File: src/rtl/uart_rx_controller.sv
// rtl/uart_rx_controller.sv - oversampled UART receiver with single-entry ack handshake
// Start bit is confirmed at its midpoint; data/stop bits are sampled one bit period apart from there.
module uart_rx_controller #(
  parameter int OVERSAMPLE = 16,
  parameter int DATA_BITS  = 8
) (
  input  logic                 budclk,
  input  logic                 reset,
  input  logic                 enable,
  input  logic                 uart_rx,
  input  logic                 rx_ack,
  output logic [DATA_BITS-1:0] rx_data,
  output logic                 rx_valid,
  output logic                 busy,
  output logic                 frame_err,
  output logic                 overrun
);

  localparam int SW = (OVERSAMPLE > 1) ? $clog2(OVERSAMPLE) : 1;
  localparam int BW = (DATA_BITS > 1) ? $clog2(DATA_BITS) : 1;

  localparam logic [SW-1:0] HALF_LAST = SW'(OVERSAMPLE / 2 - 1);
  localparam logic [SW-1:0] BIT_LAST  = SW'(OVERSAMPLE - 1);
  localparam logic [BW-1:0] DATA_LAST = BW'(DATA_BITS - 1);

  localparam logic [2:0] IDLE      = 3'd0;
  localparam logic [2:0] START     = 3'd1;
  localparam logic [2:0] DATA      = 3'd2;
  localparam logic [2:0] STOP      = 3'd3;
  localparam logic [2:0] WAIT_HIGH = 3'd4;

  logic                 rx_meta;
  logic                 rx_s;
  logic [2:0]           state;
  logic [2:0]           state_nxt;
  logic [SW-1:0]        sample_cnt;
  logic [SW-1:0]        sample_nxt;
  logic [BW-1:0]        bit_cnt;
  logic [BW-1:0]        bit_nxt;
  logic [DATA_BITS-1:0] shift;
  logic [DATA_BITS-1:0] shift_nxt;
  logic [DATA_BITS:0]   shift_ext;
  logic                 load;
  logic                 fe_nxt;

  always_ff @(posedge budclk or posedge reset) begin
    if (reset) begin
      rx_meta <= 1'b1;
      rx_s    <= 1'b1;
    end else begin
      rx_meta <= uart_rx;
      rx_s    <= rx_meta;
    end
  end

  assign shift_ext = {rx_s, shift};

  always_comb begin
    state_nxt  = state;
    sample_nxt = sample_cnt;
    bit_nxt    = bit_cnt;
    shift_nxt  = shift;
    load       = 1'b0;
    fe_nxt     = 1'b0;
    if (!enable) begin
      state_nxt  = IDLE;
      sample_nxt = '0;
      bit_nxt    = '0;
      shift_nxt  = '0;
    end else begin
      case (state)
        IDLE: begin
          if (!rx_s) begin
            state_nxt  = START;
            sample_nxt = '0;
          end
        end
        START: begin
          if (sample_cnt == HALF_LAST) begin
            sample_nxt = '0;
            bit_nxt    = '0;
            state_nxt  = rx_s ? IDLE : DATA;
          end else begin
            sample_nxt = sample_cnt + 1'b1;
          end
        end
        DATA: begin
          if (sample_cnt == BIT_LAST) begin
            sample_nxt = '0;
            // LSB arrives first, so new bits enter at the top and walk down
            shift_nxt  = shift_ext[DATA_BITS:1];
            if (bit_cnt == DATA_LAST) begin
              bit_nxt   = '0;
              state_nxt = STOP;
            end else begin
              bit_nxt = bit_cnt + 1'b1;
            end
          end else begin
            sample_nxt = sample_cnt + 1'b1;
          end
        end
        STOP: begin
          if (sample_cnt == BIT_LAST) begin
            sample_nxt = '0;
            if (rx_s) begin
              load      = 1'b1;
              state_nxt = IDLE;
            end else begin
              fe_nxt    = 1'b1;
              state_nxt = WAIT_HIGH;
            end
          end else begin
            sample_nxt = sample_cnt + 1'b1;
          end
        end
        WAIT_HIGH: begin
          // a break holds the line low; only a return to idle re-arms start detection
          if (rx_s) state_nxt = IDLE;
        end
        default: begin
          state_nxt  = IDLE;
          sample_nxt = '0;
          bit_nxt    = '0;
        end
      endcase
    end
  end

  always_ff @(posedge budclk or posedge reset) begin
    if (reset) begin
      state      <= IDLE;
      sample_cnt <= '0;
      bit_cnt    <= '0;
      shift      <= '0;
      busy       <= 1'b0;
      frame_err  <= 1'b0;
    end else begin
      state      <= state_nxt;
      sample_cnt <= sample_nxt;
      bit_cnt    <= bit_nxt;
      shift      <= shift_nxt;
      busy       <= (state_nxt != IDLE);
      frame_err  <= fe_nxt;
    end
  end

  // an ack landing on the load edge frees the slot, so the new byte is taken
  always_ff @(posedge budclk or posedge reset) begin
    if (reset) begin
      rx_data  <= '0;
      rx_valid <= 1'b0;
      overrun  <= 1'b0;
    end else if (load) begin
      if (!rx_valid || rx_ack) begin
        rx_data  <= shift;
        rx_valid <= 1'b1;
      end else begin
        overrun <= 1'b1;
      end
    end else if (rx_ack && rx_valid) begin
      rx_valid <= 1'b0;
      overrun  <= 1'b0;
    end
  end

endmodule

File: config.mk
export PLATFORM = asap7
export DESIGN_NAME = uart_rx_controller
export DESIGN_NICKNAME = d
export VERILOG_FILES = /design/src/rtl/uart_rx_controller.sv
export SDC_FILE = /design/constraint.sdc
export NUM_CORES = 1
export LEC_CHECK = 0
export ABC_AREA = 1
export BUFFER_PORTS_ARGS = -buffer_cell BUFx3_ASAP7_75t_R
export CORE_MARGIN = 1.5
export CORE_UTILIZATION = 45
export CORNER = TC
export CTS_BUF_LIST = BUFx2_ASAP7_75t_R
export CTS_CLUSTER_DIAMETER = 30
export DETAILED_ROUTE_END_ITERATION = 12
export HOLD_SLACK_MARGIN = 2.0
export REMOVE_ABC_BUFFERS = 1
export SYNTH_ARGS = -nofsm -noshare
export SYNTH_HDL_FRONTEND = slang
export SYNTH_SLANG_ARGS = --single-unit
File: constraint.sdc
# times in ps, capacitances in fF
create_clock -name budclk -period 510 [get_ports budclk]
set_input_delay 102 -clock budclk [delete_from_list [all_inputs] [get_ports budclk]]
set_output_delay 102 -clock budclk [all_outputs]
set_load 5 [all_outputs]
# Word level (Yosys, flattened, before mapping)
# Index checks and enable logic that the tools add are counted.
word_totals:
  ff_bits: 32
  input_bits: 5
  word_cells: 79
  output_inout_bits: 12
classes:
  n_eq_ne: 16
  reduce_logical: 14
  addsub: 2
  mux: 36
ops:
  columns: ["op", "n"]
  rows:
  - ["3-bit two-way mux", 12]
  - ["8-bit two-way mux", 3]
  - ["4-bit two-way mux", 4]
  - ["4-bit one-hot mux with 4 select lines", 1]
  - ["3-bit one-hot mux with 5 select lines", 1]
  - ["1-bit two-way mux", 13]
  - ["2-bit AND reduction", 5]
  - ["3-bit inequality test (second input constant)", 3]
  - ["3-bit one-hot mux with 3 select lines", 1]
  - ["3-bit by 2-bit equality test with 1-bit output (second input constant)", 2]
  - ["3-bit equality test (second input constant)", 2]
  - ["2-bit by 1-bit inequality test with 1-bit output (second input constant)", 3]
  - ["2-bit inequality test (second input constant)", 3]
  - ["4-bit by 1-bit adder with 4-bit output (second input constant)", 1]
  - ["4-bit by 3-bit equality test with 1-bit output (second input constant)", 1]
  - ["4-bit equality test (second input constant)", 1]
  - ["3-bit by 1-bit adder with 3-bit output (second input constant)", 1]
  - ["3-bit by 1-bit equality test with 1-bit output (second input constant)", 1]
  - ["3-bit logical NOT", 1]
  - ["3-bit AND reduction", 1]
  - ["3-bit nonzero test", 1]
  - ["3-bit OR reduction", 1]
  - ["2-bit two-way mux", 1]
  - ["2-bit nonzero test", 1]
  - ["other kinds (4)", 4]

# Depth between registers and ports, before layout
# Gate-level depths: netlist of the first run.
logic_depth:
  depth_word: 6
  mapped_depth: 8
  depth_no_buf: 7

# Worst setup path after synthesis of the first run
# No wires, ideal clock.
synth_path:
  kind: "input port to flip-flop"
  start: "input enable"
  end: "register rx_data[0]"
  cell_stages: 8
  path_slack_ps: 228.8
  t_required_ps: 483.1
  setup_time_ps: 26.9
  arrival_time_ps: 254.3
  path_buffers: 2
  path_cell_list: "BUFx6f > INVx2 > NOR2x2 > NAND2x2 > NOR2x2 > OA21x2 > BUFx6f > OAI21x1"
synth_between:
  elab_chain_len: 2
synth_rtl:
  columns: ["element", "line_no", "source"]
  rows:
  - ["from (decl)", "9", "input logic enable,"]
  - ["1-bit two-way mux", "65", "if (!enable) begin"]
  - ["2-bit AND reduction (no source line)", null, null]
  - ["to (signal assigned)", "155", "rx_data <= shift;"]
  - ["to (decl)", "12", "output logic [DATA_BITS-1:0] rx_data,"]
# Every way passes these cells.
# A chain may end at the register's enable or synchronous reset.

# Worst setup path after layout of the first run
layout_path:
  start: "register sample_cnt[1]"
  end: "register shift[7]"
layout_between:
  elab_chain_len: 3
layout_rtl:
  columns: ["element", "line_no", "source"]
  rows:
  - ["from (decl)", "36", "logic [SW-1:0] sample_cnt;"]
  - ["from (signal assigned)", "139", "sample_cnt <= sample_nxt;"]
  - ["4-bit equality test", "88", "if (sample_cnt == BIT_LAST) begin"]
  - ["2-bit by 1-bit inequality test with 1-bit output (no source line)", null, null]
  - ["2-bit AND reduction (no source line)", null, null]
  - ["to (signal assigned)", "141", "shift <= shift_nxt;"]
  - ["to (decl)", "40", "logic [DATA_BITS-1:0] shift;"]
# Every way passes these cells.

==> flow_metrics.env, run 1 <==
export IMPL_dp_hpwl_um=325.3
export IMPL_p_leak_nw=19.96
export IMPL_grt_max_degree=20
export IMPL_dp_cells=261
export IMPL_setup_slack_ps=210.0
export IMPL_htree_levels=2
export IMPL_cts_sinks=32
export IMPL_clk_pin_slew_ps=33
export IMPL_grtUsagem3=0.09327
export IMPL_synth_most_common_cell="DFFASRHQNx1"
export IMPL_p_clk_frac=0.353
export IMPL_clkLatencyLatePin_ps=52
export IMPL_ys_seq_elements=32
export IMPL_cts_setup_buffers=0
export IMPL_worstMarginPinSlew_ps=122.5
export IMPL_slew_headroom=0.6173
export IMPL_setup_tns_ps=0
export IMPL_die_area_um2=109.3
export IMPL_cellPowerDensity_nw_per_um2=3874
export IMPL_crit_slowest_cell="DFFASRHQNx1"
export IMPL_final_net_count=219
export IMPL_place_ws_ps=208.1
export IMPL_worstHoldStart="uart_rx"
export IMPL_cts_made_buffers=5
export IMPL_drt_first_pass_iters=2
export IMPL_final_period_utilization=0.5882
export IMPL_row_count=27
export IMPL_run_status="completed"
export IMPL_cts_hold_buf=0
export IMPL_ys_flop_type="DFFASRHQNx1"
export IMPL_rsz0062_at_grt="false"
export IMPL_track_usage=0.04868
export IMPL_worst_hold_slack_ps=43.53
export IMPL_path_cells="NOR2x1, NAND3x2, INVx1, AO21x1, NAND2x1, OAI21x1"
export IMPL_arrival_ps=349
export IMPL_r2r_start="sample_cnt[1]"
export IMPL_clock_path_buffers=2
export IMPL_first_global_vias=1442
export IMPL_m4_usage=0.02227
export IMPL_cp_start_kind="flop"
export IMPL_drv_cap=0
export IMPL_overflow=0
export IMPL_initial_core_util=0.4639
export IMPL_syn_inst=165
export IMPL_synth_avg_cell_area_um2=0.1516
export IMPL_ant_nets=0
export IMPL_synth_common_cells="DFFASRHQNx1 (32), INVx1 (30), OAI21x1 (17)"
export IMPL_synthToLayoutAreaGrowth_pct=17.08
export IMPL_vdd_drop_max_mv=0.7992
export IMPL_synth_area_top_cells="DFFASRHQNx1 (48%), OAI21x1 (7.9%), NAND2x1 (5.6%), INVx1 (5.2%), OAI22x1 (4.1%)"
export IMPL_grt_pass1_wl_um=698
export IMPL_final_setup_skew_ps=5.528
export IMPL_die_y_um=10.46
export IMPL_wl_m4_um=34
export IMPL_drt_wl_total_um=410
export IMPL_critPathMaxStageDelay_ps=80
export IMPL_p_sw_mw=0.04323
export IMPL_utilization=0.5431
export IMPL_drc=0
export IMPL_combPwrFrac=0.151
export IMPL_swShare=0.3810
export IMPL_io_pin_count=17
export IMPL_sequentialPowerShare=0.496
export IMPL_cts_root_buffer="BUFx2"
export IMPL_num_antenna_cells=0
export IMPL_critPathLaunch="sample_cnt[1]"
export IMPL_cp_buffers_inverters=1
export IMPL_grt_busiest_layer="M2"
export IMPL_yosys_area_top_type_share=0.4848
export IMPL_slew_violations=0
export IMPL_internal_power_mw=0.07022
export IMPL_cts_tree="built"
export IMPL_vias_per_cell=5.807
export IMPL_required_ps=559
export IMPL_drt_m2_wl_um=165
export IMPL_drt_iter0_drc=30
export IMPL_gr_usage_m2=0.1093
export IMPL_end_kind="flop"
export IMPL_clock_fmax_ghz=3.334
export IMPL_cts_resized=0
export IMPL_synth_area_um2=25.02
export IMPL_period_minus_slack_ps=300.0
export IMPL_die_w_um=10.46
export IMPL_drive_gt1_frac=0.2233
export IMPL_crit_type="reg2reg"
export IMPL_yosys_warnings=1
export IMPL_synth_distinct_cells=28
export IMPL_port_buffer_count=16
export IMPL_min_path_type="in2reg"
export IMPL_route_m3_wl_um=202
export IMPL_finalSetupViolations=0
export IMPL_yosysSeqAreaShare=0.4848
export IMPL_path_delay_family="simple AND/OR/NAND/NOR gates"
export IMPL_fin_cells=269
export IMPL_fillCellCount=311
export IMPL_gp_congestion=0.5062
export IMPL_path_max_fanout=16
export IMPL_wl_per_cell_um=1.524
export IMPL_vias=1562
export IMPL_synthArstFlopShare=1.000
export IMPL_coreArea_um2=53.93
export IMPL_yosys_area_top_type="DFFASRHQNx1"
export IMPL_r2r_slack_ps=210
export IMPL_hold_viol=0
-- path summary, 6_finish.rpt --
kind	end	depth (start not counted)
worst max-delay path	shift[7]	6
worst min-delay path	rx_meta	1
min in group asynchronous	bit_cnt[2]	2
worst min register to register	rx_s	1
max in group asynchronous	state[2]	3
worst max register to register	shift[7]	6
-- cell type report --
cell class                      count  area, um2  share of cell area
Clock buffer                        5     0.3645             0.01244
Clock inverter                      3     0.2187            0.007466
Inverter                           32      1.443             0.04928
Multi-Input combinational cell     94      10.67              0.3644
Sequential cell                    32      12.13              0.4141
Tap cell                           54      1.575             0.05376
Tie cell                           32      1.400             0.04779
Timing Repair Buffer               17      1.487             0.05077
-- per-stage QoR --
step,power (mW),area (um2)
2_1_floorplan,0.07197,25.65
3_3_place_gp,0.07492,28.71
3_5_place_dp,0.07527,28.71
4_1_cts,0.1142,29.29
5_1_grt,0.1179,29.29
6_report,0.1135,29.29
-- state kept, by name (all words and copies together), names as in the netlist --
| register | flops |
|---|---|
| sample_cnt | 4 |
| frame_err | 1 |
| state | 3 |
| rx_meta | 1 |
| rx_data | 8 |
| overrun | 1 |
| bit_cnt | 3 |
| busy | 1 |
| shift | 8 |
| rx_valid | 1 |
| rx_s | 1 |
-- power by group through the flow --
stage                     Combinational, mW  Clock (mW)  Sequential, mW
after floorplan                      0.0143           0          0.0577
after global routing                 0.0182      0.0431          0.0566
after CTS                            0.0172      0.0406          0.0564
final                                0.0171      0.0401          0.0563
after detailed placement             0.0171           0          0.0582
after global placement               0.0169           0          0.0580
-- cell usage in the layout, fill, tap and decap left out, drive strengths merged --
master | Yosys | layout
INV | 32 | 35
XOR2 | 1 | 1
OAI22 | 7 | 7
NAND3 | 4 | 4
AO21 | 4 | 4
AND2 | 1 | 1
OA21 | 4 | 4
NOR2 | 9 | 9
OAI21 | 17 | 17
NAND2 | 18 | 18
TIEHI | 1 | 32
BUF | 6 | 22
AND4 | 1 | 1
OA22 | 1 | 1
AND3 | 3 | 3
OR4 | 9 | 9
NOR3 | 2 | 2
AOI21 | 8 | 8
OR3 | 5 | 5
DFFASRHQN | 32 | 32
-- cells by family (layout without fill, tap and decap cells) --
kind of cell / count (synthesis) / count (layout) / share of synthesized area
compound gates: 41 / 41 / 0.1935
xor+xnor: 1 / 1 / 0.006410
buf+inv: 38 / 57 / 0.08683
flops: 32 / 32 / 0.4848
other cells: 1 / 32 / 0.001748
simple gates: 52 / 52 / 0.2267
-- per-layer routing --
layer	vias to the layer above	part of all wire
M1	603	-
M2	888	0.40
M3	58	0.49
M4	13	0.083
M5	0	0.020
M6	0	0
M7	-	0
(Power assumes the default switching activity.)
==> run 2: changes to the inputs <==
Clock period 510 ps to 290 ps, I/O delays scaled along.
==> run 2 against run 1 <==
  * Total power grew 75%
  * Clock power grew 72%
  * Sequential share of layout area shrank 0.81 points
  * Critical path depth shrank 1
  * Non-clock buffer count grew 7
  * Clock-buffer cell count grew 1
  * Core utilization grew 1.1 points
  * Setup slack lost 180 ps
  * Critical path type unchanged
  * Critical endpoint is now shift[3]
  * Largest power group unchanged
==> flow_metrics.env, run 2 (synthesized netlist as in run 1, its figures left out) <==
export IMPL_ff_latch_area_um2=12.13
export IMPL_combPwrFrac=0.158
export IMPL_synthToLayoutAreaGrowth_pct=19.41
export IMPL_port_buffer_count=16
export IMPL_first_global_vias=1462
export IMPL_clk_pin_slew_ps=31
export IMPL_ant_nets=0
export IMPL_slew_headroom=0.6034
export IMPL_worstMarginPinSlew_ps=126.9
export IMPL_drt_wl_total_um=407
export IMPL_drt_first_pass_iters=3
export IMPL_wl_m4_um=30
export IMPL_io_pin_count=17
export IMPL_vias=1575
export IMPL_path_max_fanout=7
export IMPL_row_count=27
export IMPL_final_period_utilization=0.9034
export IMPL_final_setup_skew_ps=5.318
export IMPL_setup_tns_ps=0
export IMPL_cts_tree="built"
export IMPL_drive_gt1_frac=0.2477
export IMPL_finalSetupViolations=0
export IMPL_arrival_ps=293
export IMPL_p_clk_frac=0.346
export IMPL_swShare=0.3672
export IMPL_htree_levels=2
export IMPL_clock_path_buffers=2
export IMPL_fillCellCount=299
export IMPL_crit_type="reg2reg"
export IMPL_cts_resized=0
export IMPL_track_usage=0.04860
export IMPL_num_antenna_cells=0
export IMPL_dp_hpwl_um=327.6
export IMPL_initial_core_util=0.4639
export IMPL_p_sw_mw=0.07300
export IMPL_period_minus_slack_ps=262.0
export IMPL_run_status="completed"
export IMPL_dp_cells=267
export IMPL_die_w_um=10.46
export IMPL_cp_start_kind="flop"
export IMPL_required_ps=321
export IMPL_vdd_drop_max_mv=1.588
export IMPL_final_net_count=226
export IMPL_cts_root_buffer="BUFx2"
export IMPL_clkLatencyLatePin_ps=52
export IMPL_internal_power_mw=0.1258
export IMPL_grt_pass1_wl_um=686
export IMPL_largest_registers="rx_data x8, shift x8, sample_cnt x4"
export IMPL_cts_setup_buffers=0
export IMPL_hold_viol=0
export IMPL_overflow=0
export IMPL_utilization=0.5539
export IMPL_die_y_um=10.46
export IMPL_multiInputGateArea_um2=10.67
export IMPL_die_area_um2=109.3
export IMPL_p_leak_nw=21.16
export IMPL_fin_cells=276
export IMPL_slew_violations=0
export IMPL_clock_fmax_ghz=3.817
export IMPL_cts_sinks=32
export IMPL_drt_m2_wl_um=168
export IMPL_cts_hold_buf=1
export IMPL_sequentialPowerShare=0.496
export IMPL_wl_per_cell_um=1.475
export IMPL_min_path_type="in2reg"
export IMPL_cts_made_buffers=5
export IMPL_cellPowerDensity_nw_per_um2=6654
export IMPL_coreArea_um2=53.93
export IMPL_final_cell_mix="DFFASRHQNx1 (32), TIEHIx1 (32), INVx1 (30)"
export IMPL_vias_per_cell=5.707
export IMPL_gp_congestion=0.5246
export IMPL_grt_max_degree=20
export IMPL_rsz0062_at_grt="false"
export IMPL_drt_iter0_drc=27
export IMPL_drc=0
export IMPL_route_m3_wl_um=200
export IMPL_drv_cap=0
export IMPL_end_kind="flop"
## run 2: changes by cell type in the layout (fill, tap and decap cells not counted)
cell / before / now
BUFx2: 5 / 7
BUFx3: 17 / 23
INVx2: 3 / 2
INVx3: 1 / 2
INVx5: 1 / 0
## run 2: through the flow
| step | setup WS (ps) | hold WS, ps | area [um2] | total power, mW |
|---|---|---|---|---|
| 6_report | 28.02 | 18.32 | 29.87 | 0.1988 |
| 5_1_grt | 20.87 | 13.72 | 29.87 | 0.2068 |
| 3_5_place_dp | 31.06 | 47.76 | 29.23 | 0.1329 |
| 4_1_cts | 28.06 | 16.43 | 29.87 | 0.2000 |
| 3_3_place_gp | 33.53 | 46.94 | 29.23 | 0.1321 |
| 2_1_floorplan | 16.93 | 46.63 | 25.65 | 0.1266 |
## run 2: worst max-delay path: stages, from the launching register on
cell and delay, ps:
DFFASRHQNx1 82, NOR2x1 36, NAND3x2 16, BUFx3 27
OR3x1 58, OAI22x1 22
## run 2: power groups by stage
stage               registers (mW)  clock network [mW]  logic, mW
finish                      0.0985              0.0689     0.0314
detailed placement           0.102                   0     0.0312
global route                0.0987              0.0749     0.0331
global placement             0.102                   0     0.0306
CTS                         0.0986              0.0699     0.0315
floorplan                    0.101                   0     0.0251
## run 2: worst paths after layout
kind | cells after the start | end | from | slack, ps
worst max-delay path | 5 | shift[3] | sample_cnt[1] | 28
worst min-delay path | 2 | rx_meta | uart_rx | 18
worst max register to register | 5 | shift[3] | sample_cnt[1] | 28
worst min register to register | 1 | rx_s | rx_meta | 41
max in group asynchronous | 3 | frame_err | reset | 168
min in group asynchronous | 2 | shift[7] | reset | 28
## run 2: area by class of cell
cell class | instances | share of cell area
Clock buffer | 6 | 0.01464
Clock inverter | 2 | 0.004392
Inverter | 32 | 0.04832
Multi-Input combinational cell | 94 | 0.3572
Sequential cell | 32 | 0.4061
Tap cell | 54 | 0.05271
Tie cell | 32 | 0.04685
Timing Repair Buffer | 24 | 0.06979
## run 2: metal layers
metal  part of all wire  up-vias  GRT usage
M1                    -      617          -
M3                 0.49       59    0.09073
M7                    0        -          0
M6                    0        0          0
M2                 0.41      885     0.1107
M5                0.017        0    0.01284
M4                0.074       14    0.02373
==> run 3: changes to the inputs <==
Settings changed: BUFFER_PORTS_ARGS -buffer_cell BUFx3_ASAP7_75t_R to not set, DONT_BUFFER_PORTS set to 1, PLACE_DENSITY set to 0.72.
==> run 3 against run 2 <==
  * Clock-buffer cell count decreased by 1
  * Sequential cell count unchanged
  * Total power increased by 0.69%
  * Maximum frequency decreased by 1.1%
  * Design area decreased by 3.4%
  * Hold slack got worse by 6.4 ps
  * Non-clock buffer count decreased by 12
  * Sequential share of layout area increased by 1.4 points
  * Clock power about the same
  * Final cell count decreased by 4.3%
  * Core utilization decreased by 1.9 points
==> flow_metrics.env, run 3 (synthesized netlist as in run 1, its figures left out) <==
export IMPL_drt_first_pass_iters=2
export IMPL_fillCellCount=291
export IMPL_arrival_ps=297
export IMPL_slew_headroom=0.7019
export IMPL_wl_per_cell_um=1.485
export IMPL_route_m3_wl_um=200
export IMPL_cts_resized=0
export IMPL_path_cells="INVx1, NAND3x2, BUFx6f, OR3x1, OAI22x1"
export IMPL_min_to="rx_valid"
export IMPL_die_area_um2=109.3
export IMPL_final_net_count=214
export IMPL_clock_fmax_ghz=3.776
export IMPL_grt_max_degree=24
export IMPL_cp_start_kind="flop"
export IMPL_cts_root_buffer="BUFx2"
export IMPL_p_leak_nw=18.97
export IMPL_crit_type="reg2reg"
export IMPL_cts_setup_buffers=0
export IMPL_drc=0
export IMPL_track_usage=0.04805
export IMPL_io_pin_count=17
export IMPL_r2r_end="shift[5]"
export IMPL_placed_area_um2=27.98
export IMPL_final_period_utilization=0.9132
export IMPL_worstMarginPinSlew_ps=95.38
export IMPL_gp_congestion=0.5124
export IMPL_num_antenna_cells=0
export IMPL_whs_path_depth=2
export IMPL_slew_violations=0
export IMPL_die_y_um=10.46
export IMPL_drt_iter0_drc=21
export IMPL_hold_viol=0
export IMPL_r2r_slack_ps=25
export IMPL_setup_tns_ps=0
export IMPL_drive_gt1_frac=0.2048
export IMPL_critPathMaxStageDelay_ps=73
export IMPL_coreArea_um2=53.93
export IMPL_drt_wl_total_um=392
export IMPL_cts_made_buffers=5
export IMPL_design_area_um2=28.85
export IMPL_end_kind="flop"
export IMPL_row_count=27
export IMPL_largest_registers="rx_data x8, shift x8, sample_cnt x4"
export IMPL_clock_path_buffers=2
export IMPL_period_minus_slack_ps=264.8
export IMPL_drv_cap=0
export IMPL_htree_levels=2
export IMPL_ant_nets=0
export IMPL_crit_slowest_cell="DFFASRHQNx1"
export IMPL_total_power_mw=0.2002
export IMPL_vdd_drop_max_mv=1.776
export IMPL_synthToLayoutAreaGrowth_pct=15.33
export IMPL_grt_pass1_wl_um=677
export IMPL_rsz0062_at_grt="false"
export IMPL_cts_tree="built"
export IMPL_clkLatencyLatePin_ps=52
export IMPL_r2r_cells=5
export IMPL_min_path_type="in2reg"
export IMPL_wl_m4_um=28
export IMPL_final_setup_skew_ps=4.228
export IMPL_r2r_start="sample_cnt[3]"
export IMPL_finalSetupViolations=0
export IMPL_cellPowerDensity_nw_per_um2=6937
export IMPL_required_ps=322
export IMPL_worstHoldStart="rx_ack"
export IMPL_overflow=0
export IMPL_dp_hpwl_um=306.3
export IMPL_vias=1559
export IMPL_initial_core_util=0.4639
export IMPL_drt_m2_wl_um=150
export IMPL_cts_sinks=32
export IMPL_run_status="completed"
export IMPL_path_max_fanout=11
export IMPL_clk_pin_slew_ps=32
export IMPL_die_w_um=10.46
export IMPL_first_global_vias=1399
export IMPL_final_cell_mix="DFFASRHQNx1 (32), TIEHIx1 (32), INVx1 (30)"
export IMPL_vias_per_cell=5.905
export IMPL_port_buffer_count=0
[run 3: layer usage]
metal,track usage,share of wire
M5,0.01737,0.031
M7,0,0
M2,0.1078,0.38
M3,0.09158,0.51
M6,0,0
M4,0.01862,0.071
[run 3: cell type report]
class	count	area, um2	share of cell area
Sequential cell	32	12.13	0.4204
Clock buffer	5	0.3645	0.01263
Inverter	32	1.443	0.05003
Timing Repair Buffer	12	1.050	0.03638
Multi-Input combinational cell	94	10.67	0.3699
Tie cell	32	1.400	0.04851
Tap cell	54	1.575	0.05457
Clock inverter	3	0.2187	0.007580
[run 3: worst max-delay path: cells and delay by family (launching register included)]
kind | cells | cell delay (ps)
simple gates | 2 | 84
buf+inv | 2 | 65
compound gates | 1 | 21
flops | 1 | 73
[run 3: worst max-delay path by stage]
| stage | end | cells past startpoint | slack (ps) | startpoint |
|---|---|---|---|---|
| after global routing | shift[7] | 6 | 14 | sample_cnt[3] |
| final | shift[5] | 5 | 25 | sample_cnt[3] |
| after floorplan | shift[7] | 6 | 17 | sample_cnt[1] |
| after detailed placement | shift[1] | 5 | 29 | sample_cnt[3] |
| after global placement | rx_data[7] | 6 | 33 | state[2] |
| after CTS | shift[4] | 5 | 25 | sample_cnt[3] |
[run 3: timing repair]
item	4_1_cts	5_1_grt
hold buffers	4	0
hold endpoints to repair	11	0
setup endpoints to repair	0	0
[run 3: stage by stage]
step | util | worst slack, ps | cells | hold WS [ps]
after floorplan | - | 16.93 | 190 | 46.63
after global placement | 0.5188 | 32.96 | 252 | 47.68
after detailed placement | 0.5188 | 28.66 | 252 | 47.68
after CTS | 0.5350 | 24.54 | 264 | 11.10
after global routing | 0.5350 | 14.26 | 264 | 7.518
final | 0.5350 | 25.18 | 264 | 11.94
[run 3: power breakdown]
group | total [mW] | switching, mW | internal (mW) | leakage (nW)
sequential | 0.0964 | 0.00394 | 0.0925 | 5.21
combinational | 0.0352 | 0.0231 | 0.0120 | 13.2
clock | 0.0686 | 0.0471 | 0.0215 | 0.571
total | 0.200 | 0.0742 | 0.126 | 19.0
